--- src/rtl/reset_sequencer.sv ---
// Reset sequencer: merges power-on, button, software and watchdog reset sources, holds all
// domain resets for CYCLES edges, then releases them one by one in ascending order, STAGGER
// edges apart. The cause of the last reset is kept for firmware readback.
module reset_sequencer #(
  parameter int unsigned CYCLES          = 20,
  parameter int unsigned CHANNELS        = 2,
  parameter int unsigned STAGGER         = 4,
  parameter int unsigned DEBOUNCE_CYCLES = 16,
  parameter int unsigned WATCHDOG_CYCLES = 0
) (
  input  logic                clk,
  input  logic                reset,
  input  logic                btn_i,
  input  logic                sw_reset_i,
  input  logic                wdt_kick_i,
  output logic [CHANNELS-1:0] reset_o,
  output logic                busy_o,
  output logic [1:0]          cause_o
);

  localparam int unsigned HoldW = (CYCLES > 1) ? $clog2(CYCLES) : 1;
  localparam int unsigned StgW  = (STAGGER > 1) ? $clog2(STAGGER) : 1;
  localparam int unsigned DebW  = (DEBOUNCE_CYCLES > 1) ? $clog2(DEBOUNCE_CYCLES) : 1;

  localparam logic [HoldW-1:0] HoldLast = HoldW'(CYCLES - 1);
  localparam logic [StgW-1:0]  StgLast  = StgW'(STAGGER - 1);
  localparam logic [DebW-1:0]  DebLast  = DebW'(DEBOUNCE_CYCLES - 1);

  localparam logic [1:0] CauseBtn = 2'd1;
  localparam logic [1:0] CauseSw  = 2'd2;
  localparam logic [1:0] CauseWdt = 2'd3;

  typedef enum logic [1:0] {StHold, StRelease, StRun} state_e;

  state_e              state_q, state_d;
  logic [HoldW-1:0]    hold_q, hold_d;
  logic [StgW-1:0]     stg_q, stg_d;
  logic [CHANNELS-1:0] rst_q, rst_d, rst_shift;
  logic [1:0]          cause_q, cause_d;
  logic                sync1_q, sync2_q;
  logic [DebW-1:0]     deb_q, deb_d;
  logic                btn_press;
  logic                wdt_fire;
  logic                trigger;

  // Two-flop synchroniser for the asynchronous button
  always_ff @(posedge clk or posedge reset) begin
    if (reset) begin
      sync1_q <= 1'b0;
      sync2_q <= 1'b0;
    end else begin
      sync1_q <= btn_i;
      sync2_q <= sync1_q;
    end
  end

  // Debounce counter: counts synchronised-high cycles, saturating at the press threshold
  always_comb begin
    deb_d = deb_q;
    if (!sync2_q) begin
      deb_d = '0;
    end else if (deb_q != DebLast) begin
      deb_d = deb_q + 1'b1;
    end
  end

  // Debounce counter register
  always_ff @(posedge clk or posedge reset) begin
    if (reset) begin
      deb_q <= '0;
    end else begin
      deb_q <= deb_d;
    end
  end

  assign btn_press = sync2_q && (deb_q == DebLast);

  if (WATCHDOG_CYCLES > 0) begin : g_wdt
    localparam int unsigned WdtW = (WATCHDOG_CYCLES > 1) ? $clog2(WATCHDOG_CYCLES) : 1;
    localparam logic [WdtW-1:0] WdtLast = WdtW'(WATCHDOG_CYCLES - 1);

    logic [WdtW-1:0] wdt_q, wdt_d;

    // Watchdog counts only in RUN; a kick in the timeout cycle suppresses the fire
    always_comb begin
      wdt_fire = (state_q == StRun) && !wdt_kick_i && (wdt_q == WdtLast);
      wdt_d    = wdt_q + 1'b1;
      if ((state_q != StRun) || wdt_kick_i || wdt_fire) begin
        wdt_d = '0;
      end
    end

    // Watchdog counter register
    always_ff @(posedge clk or posedge reset) begin
      if (reset) begin
        wdt_q <= '0;
      end else begin
        wdt_q <= wdt_d;
      end
    end
  end else begin : g_no_wdt
    logic unused_kick;
    assign unused_kick = wdt_kick_i;
    assign wdt_fire    = 1'b0;
  end

  // Each release step clears the lowest still-asserted channel
  assign rst_shift = rst_q << 1;

  // Sequencer next-state: hold, staggered release, run; any trigger outside HOLD restarts
  always_comb begin
    state_d = state_q;
    hold_d  = hold_q;
    stg_d   = stg_q;
    rst_d   = rst_q;
    cause_d = cause_q;
    trigger = btn_press || wdt_fire || sw_reset_i;
    case (state_q)
      StHold: begin
        if (btn_press) begin
          hold_d = '0;
        end else if (hold_q == HoldLast) begin
          hold_d  = '0;
          stg_d   = '0;
          rst_d   = rst_shift;
          state_d = (rst_shift == '0) ? StRun : StRelease;
        end else begin
          hold_d = hold_q + 1'b1;
        end
      end
      StRelease: begin
        if (stg_q == StgLast) begin
          stg_d = '0;
          rst_d = rst_shift;
          if (rst_shift == '0) begin
            state_d = StRun;
          end
        end else begin
          stg_d = stg_q + 1'b1;
        end
      end
      StRun: begin
        rst_d = '0;
      end
      default: begin
        state_d = StHold;
        rst_d   = '1;
      end
    endcase
    if ((state_q != StHold) && trigger) begin
      state_d = StHold;
      hold_d  = '0;
      stg_d   = '0;
      rst_d   = '1;
      cause_d = btn_press ? CauseBtn : (wdt_fire ? CauseWdt : CauseSw);
    end
  end

  // Sequencer state registers
  always_ff @(posedge clk or posedge reset) begin
    if (reset) begin
      state_q <= StHold;
      hold_q  <= '0;
      stg_q   <= '0;
      rst_q   <= '1;
      cause_q <= 2'd0;
    end else begin
      state_q <= state_d;
      hold_q  <= hold_d;
      stg_q   <= stg_d;
      rst_q   <= rst_d;
      cause_q <= cause_d;
    end
  end

  assign reset_o = rst_q;
  assign busy_o  = |rst_q;
  assign cause_o = cause_q;

endmodule

--- config.mk ---
export PLATFORM = asap7
export DESIGN_NAME = reset_sequencer
export DESIGN_NICKNAME = d
export VERILOG_FILES = /design/src/rtl/reset_sequencer.sv
export SDC_FILE = /design/constraint.sdc
export NUM_CORES = 1
export LEC_CHECK = 0
export BUFFER_PORTS_ARGS = -buffer_cell BUFx2_ASAP7_75t_R
export CAP_MARGIN = 5
export CORE_MARGIN = 1
export CORE_UTILIZATION = 50
export CORNER = BC
export DETAILED_ROUTE_END_ITERATION = 8
export PLACE_DENSITY = 0.72
export SYNTH_ARGS = -nofsm -noshare
export SYNTH_HDL_FRONTEND = slang
export SYNTH_SLANG_ARGS = --single-unit
--- constraint.sdc ---
# times in ps, capacitances in fF
create_clock -name clk -period 470 [get_ports clk]
set_input_delay 47 -clock clk [delete_from_list [all_inputs] [get_ports clk]]
set_output_delay 47 -clock clk [all_outputs]
set_load 3 [all_outputs]
== Word-level counts from Yosys, hierarchy flattened ==
Index checks and enable logic that the tools add are counted.

* Bits in registers: 19
* Bits in latches: 0
* Bits in writable memories: 0
* Memory bits (read-only): 0
* Bits of input ports: 5
* Output and inout bits: 5
* Word-level logic and storage cells: 59
* Memories: 0

* $add $sub $neg: 3
* $mul: 0
* Div/mod/pow operators: 0
* Order comparisons: 0
* Equality and inequality tests: 12
* Shift-type cells: 0
* Multiplexer cells: 24
* Bitwise logic cells: 0
* Reduce and logical (&&, ||, !) cells: 12

{| class="wikitable"
|+ Operators by type and width
! cell !! number
|-
| 2-to-1 mux 2 bit || 15
|-
| 2-to-1 mux 5 bit || 4
|-
| inequality test 3 bit (second input constant) || 4
|-
| case mux 2 bit (3 select lines) || 2
|-
| 2-to-1 mux 4 bit || 2
|-
| AND reduction 3 bit || 2
|-
| adder 5 x 1 -> 5 bit (second input constant) || 1
|-
| equality test 5 bit (second input constant) || 1
|-
| AND reduction 5 bit || 1
|-
| adder 4 x 1 -> 4 bit (second input constant) || 1
|-
| equality test 2 bit (second input constant) || 2
|-
| equality test 4 bit (second input constant) || 1
|-
| logical NOT 2 bit || 2
|-
| inequality test 4 bit (second input constant) || 1
|-
| case mux 2 bit (2 select lines) || 1
|-
| nonzero test 2 bit || 2
|-
| nonzero test 3 bit || 1
|-
| adder 2 x 1 -> 2 bit (second input constant) || 1
|-
| equality test 2 x 1 -> 1 bit (second input constant) || 1
|-
| logical AND 1 bit || 2
|-
| inequality test 2 x 1 -> 1 bit (second input constant) || 1
|-
| inequality test 2 bit (second input constant) || 1
|-
| OR reduction 2 bit || 1
|-
| logical OR 1 bit || 1
|}

== Logic depth before layout (Yosys ltp) ==
Gate-level depths: netlist (run 1).

* Depth in word-level cells: 6
* Depth in mapped cells: 7
* Gate-level depth less buffers: 5

== Worst setup path before layout (run 1) ==
Ideal clock, no wire load.

* Kind: register to register
* Start point: reg deb_q[0]
* End point: reg rst_q[1], in the netlist reset_o[1]
* Setup time: 15.1 ps
* Data arrival time: 181.9 ps
* Data required time: 454.9 ps
* Slack: 273.0 ps
* Cell stages (with the launch flop): 8
* Buffers on the path: 2
* Clock period less this slack: 197.0 ps
* Cell sequence: DFFASRHQNx1 -> OR5x1 -> BUFx6f -> AND2x4 -> OA211x2 -> OA211x2 -> BUFx6f -> AOI21x1

* Longest elaborated chain between the ends: 6
* Elaborated cells on any way between the ends: 9
* Those cells by class: eq/ne: 4; mux: 1; reduce/logical: 4

{| class="wikitable"
|+ RTL lines
! what !! RTL line !! text
|-
| start: declaration || 41 || <nowiki>logic [DebW-1:0] deb_q, deb_d;</nowiki>
|-
| start signal: assignment || 70 || <nowiki>deb_q <= '0;</nowiki>
|-
| start signal: assignment || 72 || <nowiki>deb_q <= deb_d;</nowiki>
|-
| equality test 4 bit (*) || 76 || <nowiki>assign btn_press = sync2_q && (deb_q == DebLast);</nowiki>
|-
| logical AND 1 bit (*) || 76 ||
|-
| logical OR 1 bit || 117 || <nowiki>trigger = btn_press || wdt_fire || sw_reset_i;</nowiki>
|-
| logical AND 1 bit || 150 || <nowiki>if ((state_q != StHold) && trigger) begin</nowiki>
|-
| inequality test 3 bit (no line) || n/a ||
|-
| AND reduction 3 bit (no line) || n/a ||
|-
| end signal: assignment || 171 || <nowiki>rst_q <= rst_d;</nowiki>
|-
| end: declaration || 38 || <nowiki>logic [CHANNELS-1:0] rst_q, rst_d, rst_shift;</nowiki>
|}

Mark *: on every way between the ends. The rest lies on a longest branch, timed or not.
A chain may end at the register's enable or synchronous reset.

== Worst setup path in the final report (run 1) ==
Same ends and word-level chain as after synthesis.

==> results.cfg, run 1 <==
[run_status]
status = complete, no violations

[synth]
yosys_warnings = 1
ys_seq_area_share_pct = 49.5
async_reset_ff_share_pct = 100
ys_types = 25
ys_ff_latch = 19
synthesis.area_um2 = 14.5
ys_dominant_reg_cell = DFFASRHQNx1
netlist_instances = 100
syn_avg_cell_area_um2 = 0.145

[critical_path]
timing.rr.start = deb_q[0]$_DFFE_PP0P_
worstPathRequired_ps = 494
critPathArrivalTime_ps = 232
end_kind = register
path_class = reg -> reg
startpoint = deb_q[0]$_DFFE_PP0P_
reg2reg_slack_ps = 261
critPathMaxFanout = 8
crit_path_start_kind = register

[timing]
worst_pin_slew_ps = 122
hold_ws_ps = 9.54
slew_headroom_pct = 61.8
finalClockSkew_ps = 2.72
period_share_pct = 44.4
max_freq_ghz = 4.79
fin_ws_ps = 261
hold_viol_final = 0
rsz0062_at_grt = no
min_period_ps = 209
final.setup.tns_ps = 0
setup_viol = 0
timing.final.max_slew_violations = 0

[global_route]
grt_max_degree = 20
grt_pass1_wl_um = 368
grt_usage_pct = 5.45
overflow = 0
grt_pass1_vias = 928

[clock_network]
clk_latency_ps = 34
cts_setup_buffers = 0
cts_tree = done
cts_num_sinks = 19
cts_resized = 0
clk_pin_slew_worst_paths_ps = 24
cts_buffer_depth = 2
numCtsBuffers = 3
cts_hold_buf = 0
htree_levels = 1
root_buffer = BUFx2

[finish]
multi_input_area_um2 = 6.11
fill_cells = 148
drive_gt1_share_pct = 23.8
seqCellArea_um2 = 7.20
area_delta_synth_final_pct = 17.2
fin_util_pct = 62.1
nets = 132
diodes = 0

[floorplan]
core_area_um2 = 27.4
start_util_pct = 53.0
die_area_um2 = 54.6
die-width_um = 7.39
die_h_um = 7.39
row_count = 19
io_pins = 10

[drt]
routed_via_density = 5.83
initialDrtViolationCount = 17
ant_nets = 0
finalWirelength_um = 216
vias = 956
firstDrtPassIters = 2
wire_per_inst_um = 1.32
drc_errors = 0

[placement]
gp_congestion = 0.467
dp_hpwl_um = 164
post-place-ws_ps = 262
portBuffers = 8

[hold_path]
min_path_type = in -> reg
hp-start = btn_i

[flow_run]
drv_cap = 0

[pwr]
p_per_area_mw_per_mm2 = 14800
peakVddDrop_mv = 5.14
p_leak_nw = 7.58
-- layout make-up --
class,instances,area share (%)
tie cells,19,4.88
well taps,38,6.51
clock buffers,4,2.65
flip-flops and latches,19,42.3
multi-input cells,59,35.9
inverters,17,4.37
repair buffers,8,3.42
-- cells by family after synthesis --
family | synth area share (%)
flip-flops | 49.5
adder cells (fa/ha/maj) | 0.903
XOR/XNOR | 1.10
AO/OA/AOI/OAI | 21.3
AND/OR/NAND/NOR | 18.8
buffers and inverters | 8.12
other | 0.301
-- layout by cell type, fill, tap and decap left out --
cell	count
OA21x2	7
AND4x1	2
AO32x1	1
AND2x2	3
AOI22x1	1
AO22x1	1
AO21x1	5
BUFx12	1
AOI21x1	5
INVx1	17
MAJx2	1
AND2x4	1
OR5x1	2
OA211x2	5
OAI22x1	1
NAND2x1	5
OAI21x1	2
DFFASRHQNx1	19
XOR2x2	1
NOR2x1	6
OR4x1	3
TIEHIx1	19
AND3x1	4
BUFx2	11
OR3x1	3
-- worst paths after layout --
path                                     endpoint  cells after the start
setup / recovery           reset_o[1]$_DFFE_PP1P_                      5
hold / removal                  sync1_q$_DFF_PP0_                      1
setup reg to reg           reset_o[1]$_DFFE_PP1P_                      5
hold reg to reg                 sync2_q$_DFF_PP0_                      1
max in group asynchronous  reset_o[1]$_DFFE_PP1P_                      2
min in group asynchronous    deb_q[3]$_DFFE_PP0P_                      2
-- flip-flops by register name, indices dropped and copies added, names as in the netlist --
name / flops
hold_q: 5
deb_q: 4
stg_q: 2
sync1_q: 1
reset_o: 2
sync2_q: 1
state_q: 2
cause_o: 2
-- power by group --
| group | total [W] | leakage [nW] | internal, W | switching (W) |
|---|---|---|---|---|
| sequential | 0.0000999 | 2.10 | 0.0000732 | 0.0000267 |
| combinational | 0.000110 | 5.12 | 0.0000572 | 0.0000530 |
| clock | 0.0000426 | 0.359 | 0.0000231 | 0.0000196 |
-- worst max-delay path: stages (launching register included) --
cell and delay, ps:
DFFASRHQNx1 57, OR5x1 40, NAND2x1 22, OR4x1 36, OA211x2 32, AOI21x1 10
-- metal layers --
metal | GRT usage (%) | up-vias | wire length, µm
M7 | 0 | - | 0
M6 | 0 | 0 | 0
M5 | 2.37 | 0 | 4
M4 | 1.52 | 9 | 15
M3 | 11.7 | 45 | 119
M2 | 10.9 | 530 | 77
M1 | - | 372 | -
-- per-stage QoR --
step | instance area [µm²] | total power, W | cells
6_report | 17.0 | 0.000253 | 164
2_1_floorplan | 15.3 | 0.000202 | 118
3_5_place_dp | 16.6 | 0.000212 | 160
5_1_grt | 17.0 | 0.000260 | 164
3_3_place_gp | 16.6 | 0.000210 | 160
4_1_cts | 17.0 | 0.000254 | 164
-- cells in the mapped netlist (2+ instances only) --
| cell type | number | share of area [%] |
|---|---|---|
| DFFASRHQNx1 | 19 | 50 |
| INVx1 | 17 | 5.1 |
| OA21x2 | 7 | 4.9 |
| NOR2x1 | 6 | 3.6 |
| AO21x1 | 5 | 3.0 |
| AOI21x1 | 5 | 4.0 |
| NAND2x1 | 5 | 3.0 |
| OA211x2 | 5 | 4.0 |
| AND3x1 | 4 | 2.4 |
| AND2x2 | 3 | 1.8 |
| OR3x1 | 3 | 1.8 |
| OR4x1 | 3 | 2.1 |
| AND4x1 | 2 | 1.4 |
| BUFx2 | 2 | 1.0 |
| BUFx6f | 2 | 2.0 |
| OAI21x1 | 2 | 1.6 |
| OR5x1 | 2 | 1.6 |
Note: power is estimated with default switching activity, not from simulation.
==> run 2, diff against run 1 <==
--- a/config.mk
+++ b/config.mk
@@ -11,7 +11,7 @@
 export CORE_UTILIZATION = 50
 export CORNER = BC
 export DETAILED_ROUTE_END_ITERATION = 8
-export PLACE_DENSITY = 0.72
+export PLACE_DENSITY = 0.74
 export SYNTH_ARGS = -nofsm -noshare
 export SYNTH_HDL_FRONTEND = slang
 export SYNTH_SLANG_ARGS = --single-unit
==> constraint.sdc (replaced) <==
# times in ps, capacitances in fF
create_clock -name clk -period 190 [get_ports clk]
set_input_delay 19 -clock clk [delete_from_list [all_inputs] [get_ports clk]]
set_output_delay 19 -clock clk [all_outputs]
set_load 3 [all_outputs]
==> run 2 against run 1 <==
Effect of this change:
- combinational power rose to 3.0 times the previous value
- count of clock-buffer cells in the layout unchanged
- clock skew up 0.19 ps
- fmax up 11%
- sequential share of layout area down 3.0 points
- critical path depth unchanged
- wire length up 12%
- critical endpoint unchanged
==> results.cfg, run 2 (synthesis gave the netlist of run 1 again) <==
[run_status]
status = complete, no violations

[placement]
dp.cells = 171
gp_congestion = 0.488
postPlaceCellArea_um2 = 17.5
dp_hpwl_um = 186
post-place-ws_ps = 1.93
portBuffers = 8

[timing]
max_freq_ghz = 5.34
hold_viol_final = 0
setup_viol = 0
min_period_ps = 187
slew_headroom_pct = 62.9
rsz0062_at_grt = no
period_share_pct = 98.5
timing.final.max_slew_violations = 0
worst_pin_slew_ps = 119
fin_ws_ps = 2.86
finalClockSkew_ps = 2.91

[floorplan]
die-width_um = 7.39
die_area_um2 = 54.6
row_count = 19
start_util_pct = 53.0
die_h_um = 7.39
io_pins = 10
core_area_um2 = 27.4

[pwr]
peakVddDrop_mv = 14.4
p_leak_nw = 9.02
p_per_area_mw_per_mm2 = 36100
power_w = 0.000662

[critical_path]
worstReg2RegEnd = reset_o[1]$_DFFE_PP1P_
path_common_cell = OA211x2
slowest_stage = DFFASRHQNx1
path_class = reg -> reg
crit_path_start_kind = register
path_buf_inv = 0
end_kind = register
crit_chain = OR5x1 > AND2x4 > OA211x2 > OA211x2 > AOI21x1
cpPeakStageDelay_ps = 53
timing.rr.start = deb_q[1]$_DFFE_PP0P_
critPathMaxFanout = 4
reg2reg_slack_ps = 3
critPathArrivalTime_ps = 211
cp_top_family = simple AND/OR/NAND/NOR gates
worstPathRequired_ps = 214
r2r_cells = 5

[drt]
finalWirelength_um = 242
ant_nets = 0
routed_via_density = 5.61
firstDrtPassIters = 3
vias = 1004
wl_m4_um = 15
wire_per_inst_um = 1.35
wl_m2_um = 87
m3_length_um = 129
drc_errors = 0
initialDrtViolationCount = 29

[finish]
largest_reg_flops = 5
diodes = 0
stdcell_area_um2 = 18.3
layout_common_cells = DFFASRHQNx1, TIEHIx1, INVx1
area_delta_synth_final_pct = 26.1
drive_gt1_share_pct = 32.6
finalNonFillerCells = 179
top_register = hold_q
nets = 147
reg.largest.list = hold_q x5, deb_q x4

[clock_network]
root_buffer = BUFx2
htree_levels = 1
clk_pin_slew_worst_paths_ps = 25
cts_num_sinks = 19
cts_buffer_depth = 2
numCtsBuffers = 3
cts_tree = done
clk_latency_ps = 34

[global_route]
grt_usage_pct = 6.08
grt_max_degree = 20
grt_pass1_vias = 965
overflow = 0
grt_pass1_wl_um = 404

[hold_path]
hp-start = btn_i
whs_endpoint = sync1_q$_DFF_PP0_
min_path_type = in -> reg
min_delay_path_depth = 3

[flow_run]
drv_cap = 0
==> run 2: cell types whose count changed in the layout (fill, tap and decap cells not counted), sizes merged <==
cell / before / now
BUF: 12 / 27
==> run 2: final cells by class <==
type                    instances  area [µm²]
inverters                      17       0.744
multi-input cells              59        6.12
tie cells                      19       0.831
well taps                      38        1.11
flip-flops and latches         19        7.20
clock buffers                   4       0.452
fillers                       153        9.10
repair buffers                 23        1.87
==> run 2: through the flow <==
step,hold WS [ps],setup TNS [ps],utilization (%)
6_report,4.54,0,66.8
5_1_grt,3.52,0,66.8
4_1_cts,4.09,0,66.1
3_5_place_dp,20.1,0,64.0
3_3_place_gp,20.0,0,64.0
2_1_floorplan,9.03,-4.66,-
==> run 2: worst max path at each step <==
stage / from / endpoint / slack [ps] / depth (start not counted)
global route: deb_q[1]$_DFFE_PP0P_ / reset_o[1]$_DFFE_PP1P_ / 0.03 / 5
finish: deb_q[1]$_DFFE_PP0P_ / reset_o[1]$_DFFE_PP1P_ / 3 / 5
global placement: deb_q[1]$_DFFE_PP0P_ / reset_o[1]$_DFFE_PP1P_ / 4 / 5
floorplan: deb_q[1]$_DFFE_PP0P_ / reset_o[1]$_DFFE_PP1P_ / -5 / 7
CTS: deb_q[1]$_DFFE_PP0P_ / reset_o[1]$_DFFE_PP1P_ / 0.4 / 5
detailed placement: deb_q[1]$_DFFE_PP0P_ / reset_o[1]$_DFFE_PP1P_ / 2 / 5
==> run 2: tightest hold or removal path, delay by kind of cell <==
family                 cells  cell delay [ps]
buffers and inverters      3               34
==> run 2: per-layer routing <==
metal | share of wire [%] | global-route usage, % | up-vias
M7 | 0 | 0 | -
M4 | 6.2 | 1.68 | 8
M1 | - | - | 402
M6 | 0 | 0 | 0
M2 | 36 | 11.9 | 559
M3 | 53 | 13.2 | 35
M5 | 3.7 | 2.85 | 0
==> run 2: what timing repair did <==
action                     4_1_cts  5_1_grt
setup buffers                    0        2
setup endpoints to repair        0        2
hold buffers                     2        0
hold endpoints to repair         1        0
resized for setup                0        1
==> run 2: power by group <==
| group | leakage (nW) | internal, W | switching (W) |
|---|---|---|---|
| Combinational | 6.56 | 0.000170 | 0.000161 |
| Clock | 0.359 | 0.0000569 | 0.0000479 |
| Sequential | 2.10 | 0.000181 | 0.0000452 |
==> run 3, diff against run 2 <==
--- a/config.mk
+++ b/config.mk
@@ -5,13 +5,15 @@
 export SDC_FILE = /design/constraint.sdc
 export NUM_CORES = 1
 export LEC_CHECK = 0
+export ABC_AREA = 1
+export ABC_CLOCK_PERIOD_IN_PS = 190
 export BUFFER_PORTS_ARGS = -buffer_cell BUFx2_ASAP7_75t_R
 export CAP_MARGIN = 5
 export CORE_MARGIN = 1
 export CORE_UTILIZATION = 50
 export CORNER = BC
 export DETAILED_ROUTE_END_ITERATION = 8
-export PLACE_DENSITY = 0.74
+export PLACE_DENSITY_LB_ADDON = 0.08
 export SYNTH_ARGS = -nofsm -noshare
 export SYNTH_HDL_FRONTEND = slang
 export SYNTH_SLANG_ARGS = --single-unit
==> run 3 against run 2 <==
Effect of this change:
- first-iteration DRC count is 28% lower
- total power is 16% higher
- final area is 11% higher
- global-route usage shrank 0.62 points
- clock power hardly changed
- non-clock buffer count is 9 lower
- combinational power is 25% higher
- area after synthesis grew 16%
- sequential share of layout area is 3.9 points lower
- highest routed layer unchanged
==> results.cfg, run 3 <==
[floorplan]
row_count = 21
die_area_um2 = 60.9
io_pins = 10
start_util_pct = 51.9
core_area_um2 = 32.5
die-width_um = 7.80
die_h_um = 7.80

[timing]
rsz0062_at_grt = no
hold_viol_final = 0
slew_headroom_pct = 80.2
final.setup.tns_ps = 0
hold_ws_ps = 5.09
finalClockSkew_ps = 2.81
setup_viol = 0
max_freq_ghz = 5.57
min_period_ps = 179
worst_pin_slew_ps = 63.4
period_share_pct = 94.5
timing.final.max_slew_violations = 0

[drt]
wire_per_inst_um = 1.23
vias = 1039
ant_nets = 0
finalWirelength_um = 241
firstDrtPassIters = 2
routed_via_density = 5.30
drc_errors = 0
initialDrtViolationCount = 21

[clock_network]
cts_resized = 0
numCtsBuffers = 3
cts_tree = done
cts_num_sinks = 19
clk_latency_ps = 34
cts_buffer_depth = 2
root_buffer = BUFx2
htree_levels = 1
clk_pin_slew_worst_paths_ps = 25

[pwr]
p_sw_w = 0.000355
p_per_area_mw_per_mm2 = 37700
clockPowerShare_pct = 13.6
intPower_w = 0.000413
pwr-share-comb_pct = 53.9
p_leak_nw = 9.42
pwr-share-seq_pct = 32.6
peakVddDrop_mv = 14.6
swShare_pct = 46.2

[global_route]
grt_pass1_wl_um = 425
grt_max_degree = 12
overflow = 0
grt_pass1_vias = 1048
grt_usage_pct = 5.47

[flow_run]
drv_cap = 0

[critical_path]
crit_path_start_kind = register
slowest_stage = DFFASRHQNx1
critPathMaxFanout = 5
worstPathRequired_ps = 211
cpPeakStageDelay_ps = 62
end_kind = register
critPathArrivalTime_ps = 201
path_common_cell = NAND2x2
path_class = reg -> reg
crit_chain = NOR3x2 > AOI21x1 > NAND2x2 > NAND2x2 > OAI21x1 > NAND2x2

[synth]
synth_area_leader_cell = DFFASRHQNx1
syn_avg_cell_area_um2 = 0.143
ys_dominant_reg_cell = DFFASRHQNx1
ys_types = 22
async_reset_ff_share_pct = 100
ys_ff_latch = 19
yosys_warnings = 1
synthTopCellsByCount = DFFASRHQNx1, INVx1, NOR2x1
synthesis.area_um2 = 16.8
yosysMostFrequentCell = DFFASRHQNx1
yosysTopAreaCellShare_pct = 42.8
netlist_instances = 118
ys_seq_area_share_pct = 42.8
synthTopCellsByArea = DFFASRHQNx1, NOR2x1, NAND2x1

[finish]
largest_reg_flops = 5
finalNonFillerCells = 196
reg.largest.list = hold_q x5, deb_q x4
nets = 160
fin_util_pct = 62.8
diodes = 0
stdcell_area_um2 = 20.4
layout_common_cells = DFFASRHQNx1, TIEHIx1, INVx1
drive_gt1_share_pct = 26.0
area_delta_synth_final_pct = 21.0
top_register = hold_q

[hold_path]
min_path_type = in -> reg

[placement]
portBuffers = 8
dp_hpwl_um = 200
dp.cells = 189
postPlaceCellArea_um2 = 19.7
gp_congestion = 0.492

[run_status]
status = complete, no violations
-- run 3: changes by cell type in the layout (fill, tap and decap cells not counted), sizes merged, moves of 5 or more --
cell | before | now
BUF | 27 | 18
INV | 17 | 22
NAND2 | 5 | 19
NOR2 | 6 | 20
OA21 | 7 | 2
OAI21 | 2 | 9
-- run 3: layout make-up --
type	count	area, µm²
fill	175	12.1
clock buffer	4	0.452
timing repair buffer	14	1.06
inverter	22	1.04
sequential	19	7.20
multi-input combinational	76	8.56
tie	19	0.831
tap	42	1.22
-- run 3: final timing paths --
kind,cells past startpoint,end,slack [ps],start
min in group asynchronous,3,stg_q[1]$_DFFE_PP0P_,8,reset
hold reg to reg,1,sync2_q$_DFF_PP0_,32,sync1_q$_DFF_PP0_
hold / removal,3,sync1_q$_DFF_PP0_,5,btn_i
max in group asynchronous,4,hold_q[0]$_DFFE_PP0P_,134,reset
setup / recovery,6,state_q[0]$_DFFE_PP0P_,11,deb_q[1]$_DFFE_PP0P_
setup reg to reg,6,state_q[0]$_DFFE_PP0P_,11,deb_q[1]$_DFFE_PP0P_
-- run 3: logic make-up after synthesis --
family / after synthesis / share of synthesized area [%]
AOI/OAI and AO/OA: 25 / 16.8
xor gates and xnor gates: 3 / 2.86
and+or+nand+nor: 48 / 31.2
buffers and inverters: 22 / 6.15
other: 1 / 0.260
DFF: 19 / 42.8
-- run 3: what timing repair did --
item,4_1_cts,5_1_grt
hold endpoints to repair,7,0
setup buffers,0,0
hold buffers,3,0
-- run 3: critical path: cells and delay by family, from the launching register on --
kind | cells | cell delay, ps
compound gates | 2 | 42
simple gates | 4 | 59
flops | 1 | 62
-- run 3: power by group through the flow --
stage	combinational (W)	sequential (W)	clock, W
global route	0.000434	0.000254	0.000110
detailed placement	0.000415	0.000255	0
floorplan	0.000364	0.000249	0
global placement	0.000411	0.000254	0
finish	0.000414	0.000250	0.000104
CTS	0.000417	0.000251	0.000107
-- run 3: stage by stage --
stage / total power (W) / worst slack [ps]
final: 0.000769 / 10.5
after global routing: 0.000798 / 2.19
after CTS: 0.000775 / 9.67
after detailed placement: 0.000670 / 13.9
after global placement: 0.000664 / 15.5
after floorplan: 0.000613 / 18.7
-- run 3: metal layers --
layer / wire length (µm) / GRT usage, % / up-vias
M6: 0 / 0 / 0
M2: 92 / 11.5 / 577
M3: 128 / 11.8 / 27
M4: 10 / 1.67 / 13
M7: 0 / 0 / -
M1: - / - / 422
M5: 10 / 1.66 / 0
